File: config.mk
export PLATFORM = asap7
export DESIGN_NAME = pattern_resp_misr_capture
export DESIGN_NICKNAME = d
export VERILOG_FILES = /design/src/rtl/pattern_resp_misr_capture.sv
export SDC_FILE = /design/constraint.sdc
export NUM_CORES = 1
export LEC_CHECK = 0
export ABC_AREA = 1
export ABC_CLOCK_PERIOD_IN_PS = 325
export BUFFER_PORTS_ARGS = -buffer_cell BUFx2_ASAP7_75t_R
export CAP_MARGIN = 20
export CORE_UTILIZATION = 50
export CORNER = BC
export DETAILED_ROUTE_END_ITERATION = 10
export PLACE_DENSITY = 0.73
export REMOVE_ABC_BUFFERS = 1
export SETUP_SLACK_MARGIN = 40.0
export SLEW_MARGIN = 20
export SYNTH_ARGS = -nofsm -noshare
export SYNTH_HDL_FRONTEND = slang
export SYNTH_SLANG_ARGS = --single-unit
File: constraint.sdc
# times in ps, capacitances in fF
create_clock -name blif_clk_net -period 325 [get_ports blif_clk_net]
set_clock_uncertainty 10 [all_clocks]
set_input_delay 16.25 -clock blif_clk_net [delete_from_list [all_inputs] [get_ports blif_clk_net]]
set_output_delay 16.25 -clock blif_clk_net [all_outputs]
set_load 5 [all_outputs]
File: src/rtl/pattern_resp_misr_capture.sv
// Captures a pattern's response vector over a programmed window and compacts it into a MISR signature.
// Optional golden-signature compare is compiled in with MISR_GOLDEN_COMPARE_EN.
module pattern_resp_misr_capture #(
  parameter int RESP_W = 11,
  parameter int SIG_W  = 16,
  parameter logic [SIG_W-1:0] POLY = 16'h1021,
  parameter logic [SIG_W-1:0] SEED = 16'hFFFF
) (
  input  logic              blif_clk_net,
  input  logic              blif_reset_net,
  input  logic              start,
  input  logic              abort,
  input  logic [15:0]       window_len,
  input  logic              resp_valid,
  input  logic [RESP_W-1:0] resp_data,
`ifdef MISR_GOLDEN_COMPARE_EN
  input  logic [SIG_W-1:0]  golden_sig,
  output logic              match,
`endif
  output logic              busy,
  output logic              done,
  output logic [SIG_W-1:0]  signature,
  output logic [15:0]       vec_count
);

  typedef enum logic [1:0] {IDLE, RUN, DONE} state_t;

  state_t           state_reg, state_next;
  logic [SIG_W-1:0] sig_reg, sig_next;
  logic [15:0]      cnt_reg, cnt_next;
  logic [15:0]      len_reg, len_next;
  logic             busy_reg, done_reg;
  logic [SIG_W-1:0] sig_step;
  logic [15:0]      cnt_inc;

  assign sig_step = {sig_reg[SIG_W-2:0], 1'b0} ^ (sig_reg[SIG_W-1] ? POLY : '0)
                    ^ SIG_W'(resp_data);
  // Saturating increment: the count never wraps back to zero
  assign cnt_inc  = (cnt_reg == 16'hFFFF) ? cnt_reg : cnt_reg + 16'd1;

`ifdef MISR_GOLDEN_COMPARE_EN
  logic [SIG_W-1:0] golden_reg, golden_next;
  logic             match_reg, match_next;
`endif

  always_comb begin
    state_next = state_reg;
    sig_next   = sig_reg;
    cnt_next   = cnt_reg;
    len_next   = len_reg;
`ifdef MISR_GOLDEN_COMPARE_EN
    golden_next = golden_reg;
    match_next  = match_reg;
`endif
    case (state_reg)
      IDLE, DONE: begin
        // abort takes priority over start; in IDLE it simply leaves everything unchanged
        if (abort && state_reg == DONE) begin
          state_next = IDLE;
`ifdef MISR_GOLDEN_COMPARE_EN
          match_next = 1'b0;
`endif
        end else if (start && !abort) begin
          state_next = RUN;
          sig_next   = SEED;
          cnt_next   = 16'd0;
          len_next   = window_len;
`ifdef MISR_GOLDEN_COMPARE_EN
          golden_next = golden_sig;
          match_next  = 1'b0;
`endif
        end
      end
      RUN: begin
        if (abort) begin
          state_next = IDLE;
`ifdef MISR_GOLDEN_COMPARE_EN
          match_next = 1'b0;
`endif
        end else if (len_reg == 16'd0) begin
          state_next = DONE;
`ifdef MISR_GOLDEN_COMPARE_EN
          match_next = (sig_reg == golden_reg);
`endif
        end else if (resp_valid) begin
          sig_next = sig_step;
          cnt_next = cnt_inc;
          if (cnt_inc == len_reg) begin
            state_next = DONE;
`ifdef MISR_GOLDEN_COMPARE_EN
            match_next = (sig_step == golden_reg);
`endif
          end
        end
      end
      default: state_next = IDLE;
    endcase
  end

  always_ff @(posedge blif_clk_net or posedge blif_reset_net) begin
    if (blif_reset_net) begin
      state_reg <= IDLE;
      sig_reg   <= '0;
      cnt_reg   <= 16'd0;
      len_reg   <= 16'd0;
      busy_reg  <= 1'b0;
      done_reg  <= 1'b0;
    end else begin
      state_reg <= state_next;
      sig_reg   <= sig_next;
      cnt_reg   <= cnt_next;
      len_reg   <= len_next;
      busy_reg  <= (state_next == RUN);
      done_reg  <= (state_next == DONE);
    end
  end

`ifdef MISR_GOLDEN_COMPARE_EN
  always_ff @(posedge blif_clk_net or posedge blif_reset_net) begin
    if (blif_reset_net) begin
      golden_reg <= '0;
      match_reg  <= 1'b0;
    end else begin
      golden_reg <= golden_next;
      match_reg  <= match_next;
    end
  end

  assign match = match_reg;
`endif

  assign busy      = busy_reg;
  assign done      = done_reg;
  assign signature = sig_reg;
  assign vec_count = cnt_reg;

endmodule

==> results.md, run 1 <==
* Status: complete, but fails checks
* Failing checks: negative hold slack
* DR top layer: M5
* Netlist cell types at 30
* Slew of the pin with the lowest slew margin at 125.2 ps
* Syn-to-layout area delta at 30.71%
* Port Buffers at 65
* Seq/Total Area, Yosys at 36.23%
* Top FF cell, synth: DFFASRHQNx1
* Post-DRT Antenna Nets at 0
* Max-slew headroom at 60.89%
* Final Max Slew Viols at 0
* CTS clock-pin slew for the worst setup and hold paths at 34 ps
* WL M4 at 104 um
* Remaining DRCs at 0
* RD Place Congestion at about 0.58
* Overall routing resource usage at around 8.9%
* Reg2reg setup slack at 50 ps
* Largest net degree at the start of global routing at 51
* Height of the die at 12.23 um
* Syn_area_per_cell at 0.1345 sq um
* First-pass GRT wire length at 1735 um
* Fmax at 3.632 GHz
* Period utilisation layout at 84.71%
* Via Count at 3,943
* VDD IR max at 0.005027 V
* Cell row count at 37
* Share of the synthesized area in the top cell type at between 30 and 40%
* CTS tree: built
* Total gr overflow at 0
* Hold/Removal Path Class: primary input to asynchronous set/reset pin
* Worst Path Arrival at 293 ps
* Hold Vio Cnt, Final at 1
* Synth Instances at 389
* Diode count at 0
* TritonCTS Buffers at 5
* RSZ-0062 raised after global routing: false
* Yosys warns at 1
* Starting density of the core at 51.58%
* Power Density at 10,270 nW/um^2
* Sum Neg Setup Slack at 0 ps
* DRT Wirelength at 1054 um
* Total design power at 702.2 uW
* Worst setup EP type: flop
* MaxCap Viol Count at 0
* Clock Path Buffers at 2
* Post-synthesis cell area at 52.31 sq um
* DR pass1 iterations at 4
* CTS Sinks at 50
* Startpoint Class: flop
* Die Area at 149.5 sq um
* M2 wire length at 389 um
* Hold_ws at -0.8722 ps
* Setup violators final at 0
* WP data required at 343 ps
* Wire length per cell at approximately 1.6 um
* Seq cells post-synth at 50
* DRT iter0 DRCs at 53
* Nets at 626
* Num ports at 66
* Leakage at approximately 0.039 uW
* Crit Path Class: flop to flop
* M3 WL at between 500 and 600 um
* Number of global-route vias before repair at 3,744
* CP Max Fanout at 7
* Main area contributors after synthesis: DFFASRHQNx1 36%, NAND2x1 10%, NOR2x1 8.4%, XOR2x2 7.4%, AOI21x1 6.9%
* H-tree depth at 2
* Core area at 101.4 sq um
* Ratio of cells with drive above 1 in the final layout at slightly below 40%
* DR vias/cell at 5.894
* FFs w/ async S/R, synth at between 90% and 100%
* Clock latency on the worst-skew pair at 43 ps
* Root Driver: BUFx2
* DP Wirelength at approximately 770 um
* Dominant cell type by area after synthesis: DFFASRHQNx1
* Die X at 12.23 um
* Minimum clock period at 275.3 ps
## metrics by stage
stage	hold WS (ps)	worst slack, ps	area, sq um	util (%)	cells
2_1_floorplan	11.13	-131.6	53.00	-	423
3_3_place_gp	22.65	33.30	60.74	59.89	571
3_5_place_dp	22.77	27.81	60.74	59.89	571
4_1_cts	0.1002	40.99	67.42	66.48	658
5_1_grt	2.593	39.91	68.38	67.42	669
6_report	-0.8722	49.70	68.38	67.42	669
## cells by family after synthesis
logic type / count (synthesis) / synth area share [%]
AOI/OAI and AO/OA: 82 / 18.59
xor gates and xnor gates: 30 / 9.225
buffers and inverters: 80 / 8.305
DFF: 50 / 36.23
other: 1 / 0.08361
and+or+nand+nor: 146 / 27.56
## cells in the mapped netlist (2+ instances only)
master	instances
NAND2x2	6
AND4x1	2
NOR2x1	50
NOR3x1	5
OAI22x1	15
NOR2x2	3
XOR2x2	24
AOI21x1	31
NAND2x1	61
INVx1	63
OAI21x1	18
BUFx3	4
AND5x1	2
AND3x1	2
AND2x2	4
BUFx2	8
NAND3x1	9
XNOR2x2	5
DFFASRHQNx1	50
OA21x2	17
## cells in the final DEF, fill, tap and decap left out, types with 3 or more instances in the layout
| cell | netlist | routed |
|---|---|---|
| BUFx2 | 8 | 145 |
| INVx1 | 63 | 63 |
| NAND2x1 | 61 | 62 |
| NOR2x1 | 50 | 50 |
| DFFASRHQNx1 | 50 | 50 |
| TIEHIx1 | 1 | 50 |
| AOI21x1 | 31 | 31 |
| XOR2x2 | 24 | 24 |
| BUFx3 | 4 | 23 |
| OAI21x1 | 18 | 18 |
| OA21x2 | 17 | 17 |
| OAI22x1 | 15 | 15 |
| NAND3x1 | 9 | 9 |
| NAND2x2 | 6 | 6 |
| XNOR2x2 | 5 | 5 |
| NOR3x1 | 5 | 5 |
| AND2x2 | 4 | 4 |
| NOR2x2 | 3 | 3 |
## layout make-up
| type | instances | area [sq um] |
|---|---|---|
| Tap cell | 74 | 2.158 |
| Sequential cell | 50 | 18.95 |
| Inverter | 65 | 2.887 |
| Timing Repair Buffer | 163 | 12.29 |
| Fill cell | 566 | 33.04 |
| Tie cell | 50 | 2.187 |
| Clock buffer | 8 | 0.8456 |
| Multi-Input combinational cell | 259 | 29.06 |
## repair_timing
item | 4_1_cts | 5_1_grt
pin swaps | 1 | 2
gates cloned | 1 | 0
setup endpoints to repair | 2 | 2
hold buffers | 74 | 0
setup buffers | 4 | 11
hold endpoints to repair | 78 | 0
resized for setup | 0 | 0
## path summary, 6_finish.rpt
path,from,end,cells after the start
min reg2reg,signature[10],signature[11],1
min in group blif_clk_net,resp_data[0],signature[0],5
min,blif_reset_net,len_reg[6],4
max,vec_count[8],busy,13
max reg2reg,vec_count[8],busy,13
max in group asynchronous,blif_reset_net,signature[15],4
## power by group
part	switching [uW]	total, uW	internal [uW]	leakage, uW
clock	73.3	133	59.7	0.000641
combinational	163	304	141	0.0323
sequential	36.3	265	229	0.00584
total	272	702	430	0.0388
## critical path, cell delays in order (launching register included)
cell and delay, ps:
DFFASRHQNx1 58, NOR2x1 18, NAND2x1 20, NOR2x1 22, NAND2x2 22, BUFx3 24, NAND3x1 13, NAND2x1 12
NOR2x1 10, NAND2x1 11, NOR2x1 9, NAND2x1 10, OAI21x1 11, NAND2x2 8
## routing by layer
layer  global-route usage [%]  vias up
M6                          0        0
M5                      2.377        0
M1                          -     1569
M3                      17.91      202
M2                      20.43     2132
M7                          0        -
M4                      2.887       40
Note: power is estimated with default switching activity, not from simulation.
==> inputs of run 2 (changes only) <==
--- a/config.mk
+++ b/config.mk
@@ -6,7 +6,7 @@
 export NUM_CORES = 1
 export LEC_CHECK = 0
 export ABC_AREA = 1
-export ABC_CLOCK_PERIOD_IN_PS = 325
+export ABC_CLOCK_PERIOD_IN_PS = 266
 export BUFFER_PORTS_ARGS = -buffer_cell BUFx2_ASAP7_75t_R
 export CAP_MARGIN = 20
 export CORE_UTILIZATION = 50
==> constraint.sdc (replaced) <==
# times in ps, capacitances in fF
create_clock -name blif_clk_net -period 266 [get_ports blif_clk_net]
set_clock_uncertainty 10 [all_clocks]
set_input_delay 13.3 -clock blif_clk_net [delete_from_list [all_inputs] [get_ports blif_clk_net]]
set_output_delay 13.3 -clock blif_clk_net [all_outputs]
set_load 5 [all_outputs]
==> results.md, run 2 (synthesis results as in run 1) <==
* Core area at 101.4 sq um
* DR vias/cell at 5.895
* Fillcell total at about 520
* Hold Vio Cnt, Final at 0
* CTS Sinks at 50
* Critical path buffers and inverters at 1
* First-pass GRT wire length at 1896 um
* Startpoint Class: flop
* Most frequent cells in the layout: 149 x BUFx2, 63 x INVx1, 58 x NAND2x1
* Cell Chain, Critical Path: NOR2x2 -> NAND2x2 -> NOR2x1 -> NAND2x2 -> BUFx6f -> NAND3x1 -> NAND2x1 -> NOR2x1 -> NAND2x1 -> NOR2x1 -> NAND2x1 -> OAI21x1 -> NAND2x2
* Leakage at approximately 0.047 uW
* VDD IR max at 0.004912 V
* Via Count at about 4,300
* H-tree depth at 2
* Period utilisation layout at between 90% and 100%
* CP Max Fanout at 8
* CTS tree: built
* DP Wirelength at 808.4 um
* Worst setup EP type: flop
* Cell row count at 37
* DRT Wirelength at 1190 um
* Number of global-route vias before repair at 4,174
* MaxCap Viol Count at 0
* Clock Path Buffers at 2
* Final Max Slew Viols at 0
* Reg2reg setup slack at 14 ps
* Starting density of the core at 51.58%
* Placed insts at 594
* M2 wire length at between 400 and 500 um
* WL M4 at 115 um
* Total gr overflow at 0
* Fmax at about 4 GHz
* Max-slew headroom at between 60 and 70%
* WP data required at 285 ps
* Post-DRT Antenna Nets at 0
* Total design power at 892.8 uW
* Setup violators final at 0
* CTS clock-pin slew for the worst setup and hold paths at 32 ps
* TritonCTS Buffers at 5
* Overall routing resource usage at 9.692%
* Die X at around 12 um
* Final Util at between 70 and 80%
* Crit Path Class: flop to flop
* Height of the die at roughly 12 um
* Sum Neg Setup Slack at 0 ps
* Area of the multi-input gates at 29.34 sq um
* Crit-path leading delay family: simple AND/OR/NAND/NOR gates
* Most common cell after layout, fill and taps aside: BUFx2
* Hold/Removal Path Class: primary input to asynchronous set/reset pin
* Worst Path Arrival at ~270 ps
* Register area at 18.95 sq um
* Port Buffers at 65
* Minimum clock period at 252.1 ps
* Ratio of cells with drive above 1 in the final layout at between 40% and 50%
* Power Density at around 12,000 nW/um^2
* Root Driver: BUFx2
* M3 WL at about 640 um
* Status: completed
* Largest net degree at the start of global routing at 51
* Slowest-stage cell, CP: DFFASRHQNx1
* Slowest stage delay, CP at 54 ps
* Die Area at 149.5 sq um
* Post-Layout Cell Count at 721
* Syn-to-layout area delta at 42.28%
* RD Place Congestion at roughly 0.6
* DRT iter0 DRCs at 82
* Num ports at 66
* Clock latency on the worst-skew pair at around 43 ps
* Diode count at 0
* Nets at 679
* Remaining DRCs at 0
* Slew of the pin with the lowest slew margin at 124.3 ps
* RSZ-0062 raised after global routing: true
* DR pass1 iterations at 4
* Wire length per cell at about 1.7 um
==> run 2: layout make-up <==
cell class	instances	area share, %
Timing Repair inverter	1	0.1567
Tap cell	74	2.899
Clock inverter	1	0.09794
Sequential cell	50	25.47
Inverter	65	3.937
Multi-Input combinational cell	258	39.41
Clock buffer	6	0.7248
Timing Repair Buffer	216	24.37
Tie cell	50	2.938
==> run 2: final timing paths <==
check	start	to	depth (start not counted)
setup / recovery	vec_count[13]	busy	13
hold / removal	blif_reset_net	len_reg[1]	4
setup reg to reg	vec_count[13]	busy	13
hold reg to reg	signature[10]	signature[11]	1
max in group asynchronous	blif_reset_net	vec_count[15]	4
min in group blif_clk_net	resp_data[1]	signature[1]	5
==> run 2: tightest hold or removal path: stages <==
cell,delay (ps)
BUFx2,10
BUFx2,12
INVx1,5
BUFx3,42
==> run 2: layer usage <==
metal	part of all wire, %	global-route usage [%]	vias up
M1	-	-	1672
M2	35	21.09	2320
M3	53	20.95	217
M4	9.7	2.700	41
M5	2.3	2.294	0
M6	0	0	0
M7	0	0	-
==> run 2: metrics by stage <==
| stage | instance area (sq um) | hold slack (ps) | setup slack [ps] |
|---|---|---|---|
| CTS | 71.76 | 0.5735 | 13.36 |
| global placement | 62.87 | 19.68 | 7.326 |
| global route | 74.43 | 0.5270 | 4.256 |
| floorplan | 53.00 | 8.184 | -190.6 |
| finish | 74.43 | 0.4448 | 13.95 |
| detailed placement | 62.87 | 19.74 | 3.755 |
==> run 2: power by group <==
group | internal, uW | switching [uW] | total (uW)
combinational | 219 | 229 | 448
clock | 44.9 | 90.0 | 135
sequential | 279 | 31.2 | 310
total | 543 | 350 | 893
==> run 2: repair_timing <==
action | in CTS | in global routing
hold buffers | 75 | 4
hold endpoints to repair | 79 | 4
pin swaps | 13 | 30
setup buffers | 24 | 12
setup endpoints to repair | 33 | 34
resized for setup | 10 | 17
gates cloned | 1 | 4
==> inputs of run 3 (changes only) <==
--- a/config.mk
+++ b/config.mk
@@ -12,7 +12,7 @@
 export CORE_UTILIZATION = 50
 export CORNER = BC
 export DETAILED_ROUTE_END_ITERATION = 10
-export PLACE_DENSITY = 0.73
+export PLACE_DENSITY = 0.78
 export REMOVE_ABC_BUFFERS = 1
 export SETUP_SLACK_MARGIN = 40.0
 export SLEW_MARGIN = 20
==> results.md, run 3 (synthesis results as in run 1) <==
* DRT iter0 DRCs at 84
* Port Buffers at 65
* Final Max Slew Viols at 0
* Crit path top cell by count: NAND2x2
* Number of global-route vias before repair at 4,144
* Fmax at 3.919 GHz
* M3 GRT Util at 21.93%
* Most common cell after layout, fill and taps aside: BUFx2
* Reg2reg start: vec_count[6]
* Startpoint Class: flop
* Reg2reg setup slack at roughly 11 ps
* Placed Area at 62.49 sq um
* Most used routing layer in global routing: M3
* Slowest stage delay, CP at between 50 and 60 ps
* Diode count at 0
* Height of the die at approximately 12 um
* RD Place Congestion at 0.5951
* Cell Chain, Critical Path: NOR2x1 -> NAND2x2 -> NOR2x2 -> NAND2x2 -> BUFx6f -> NAND2x2 -> XNOR2x2 -> NOR2x1 -> NAND2x1 -> NOR2x1 -> NAND2x1 -> OAI21x1 -> NAND2x2
* Period utilisation layout at 95.93%
* DP Wirelength at 831.9 um
* R2R depth at 13
* Num ports at between 60 and 70
* RSZ-0062 raised after global routing: true
* Hold/Removal Path Class: primary input to asynchronous set/reset pin
* CTS Sinks at 50
* Die X at 12.23 um
* Max-slew headroom at 61.32%
* Failing checks: negative hold slack
* MaxCap Viol Count at 0
* CP Max Fanout at 8
* Ratio of cells with drive above 1 in the final layout at roughly 45%
* Via Count at 4,293
* Core area at 101.4 sq um
* Most frequent cells in the layout: 154 x BUFx2, 63 x INVx1, 58 x NAND2x1
* Root Driver: BUFx2
* H-tree depth at 2
* Largest net degree at the start of global routing at roughly 50
* M2 usage at 20.40%
* Post-DRT Antenna Nets at 0
* Status: complete, but fails checks
* Leakage at 0.04479 uW
* Cell row count at 37
* Slew of the pin with the lowest slew margin at 123.8 ps
* M4 Use GR at roughly 2.8%
* DR pass1 iterations at 4
* Starting density of the core at 51.58%
* Slowest-stage cell, CP: DFFASRHQNx1
* Clock latency on the worst-skew pair at between 40 and 50 ps
* VDD IR max at 0.004743 V
* Setup violators final at 0
* Hold_ws at -3.724 ps
* Clock Path Buffers at 2
* Nets at approximately 670
* Power Density at 12,000 nW/um^2
* DR vias/cell at 5.996
* Worst setup EP type: flop
* WP data required at between 200 and 300 ps
* CTS clock-pin slew for the worst setup and hold paths at 37 ps
* Remaining DRCs at 0
* CTS tree: built
* TritonCTS Buffers at 5
* Total gr overflow at 0
* First-pass GRT wire length at between 1500 and 2000 um
* Wire length per cell at 1.725 um
* Overall routing resource usage at between 9 and 10%
* Cell area after layout at 73.61 sq um
* Crit Path Class: flop to flop
* Minimum clock period at 255.2 ps
* Fillcell total at ~460
* Die Area at between 100 and 150 sq um
* Total design power at approximately 880 uW
* DRT Wirelength at 1235 um
* Reg-to-reg endpoint: busy
* Worst Path Arrival at 274 ps
* Hold Vio Cnt, Final at 4
* Syn-to-layout area delta at 40.72%
[run 3: worst max-delay path: cells and delay by family, from the launching register on]
kind	cells	cell delay [ps]
XOR/XNOR	1	25
AO/OA/AOI/OAI	1	11
AND/OR/NAND/NOR	10	120
flip-flops	1	51
buffers and inverters	1	19
[run 3: what timing repair did]
action / CTS / global route
gates resized for setup: 17 / 10
hold buffers: 77 / 5
endpoints found under the setup margin: 34 / 34
pin swaps: 16 / 13
endpoints found under the hold margin: 79 / 5
setup buffers: 22 / 9
cloned: 1 / 3
[run 3: worst max-delay path by stage]
| stage | start | endpoint | slack [ps] | depth (start not counted) |
|---|---|---|---|---|
| floorplan | busy | signature[0] | -191 | 5 |
| global placement | vec_count[12] | done | 5 | 13 |
| detailed placement | vec_count[12] | done | -1 | 13 |
| CTS | vec_count[6] | busy | 16 | 13 |
| global route | vec_count[6] | busy | 4 | 13 |
| finish | vec_count[6] | busy | 11 | 13 |
[run 3: stage by stage]
| stage | util [%] | hold slack [ps] | setup TNS (ps) | setup slack, ps | std cells |
|---|---|---|---|---|---|
| finish | 72.58 | -3.724 | 0 | 10.83 | 716 |
| global route | 72.58 | 0.3966 | 0 | 3.788 | 716 |
| CTS | 70.72 | 0.1485 | 0 | 16.00 | 699 |
| detailed placement | 61.62 | 19.74 | -1.189 | -1.189 | 591 |
| global placement | 61.62 | 19.65 | 0 | 5.218 | 591 |
| floorplan | - | 8.184 | -5481 | -190.6 | 423 |
[run 3: power by group]
group | switching [uW] | internal (uW)
Clock | 96.0 | 35.6
Combinational | 228 | 211
Sequential | 33.6 | 279
[run 3: cell type report]
cell class,count,area (sq um),area share [%]
clock buffer,6,0.4374,0.5942
clock inverter,2,0.1604,0.2179
inverter,65,2.916,3.961
multi-input combinational,258,29.64,40.27
sequential,50,18.95,25.75
tap,74,2.158,2.931
tie,50,2.187,2.971
timing repair buffer,210,17.04,23.15
timing repair inverter,1,0.1166,0.1584
[run 3: per-layer routing]
metal,vias up,routed length [um]
M7,-,0
M6,0,0
M5,0,40
M4,47,129
M3,270,667
M2,2316,397
M1,1660,-
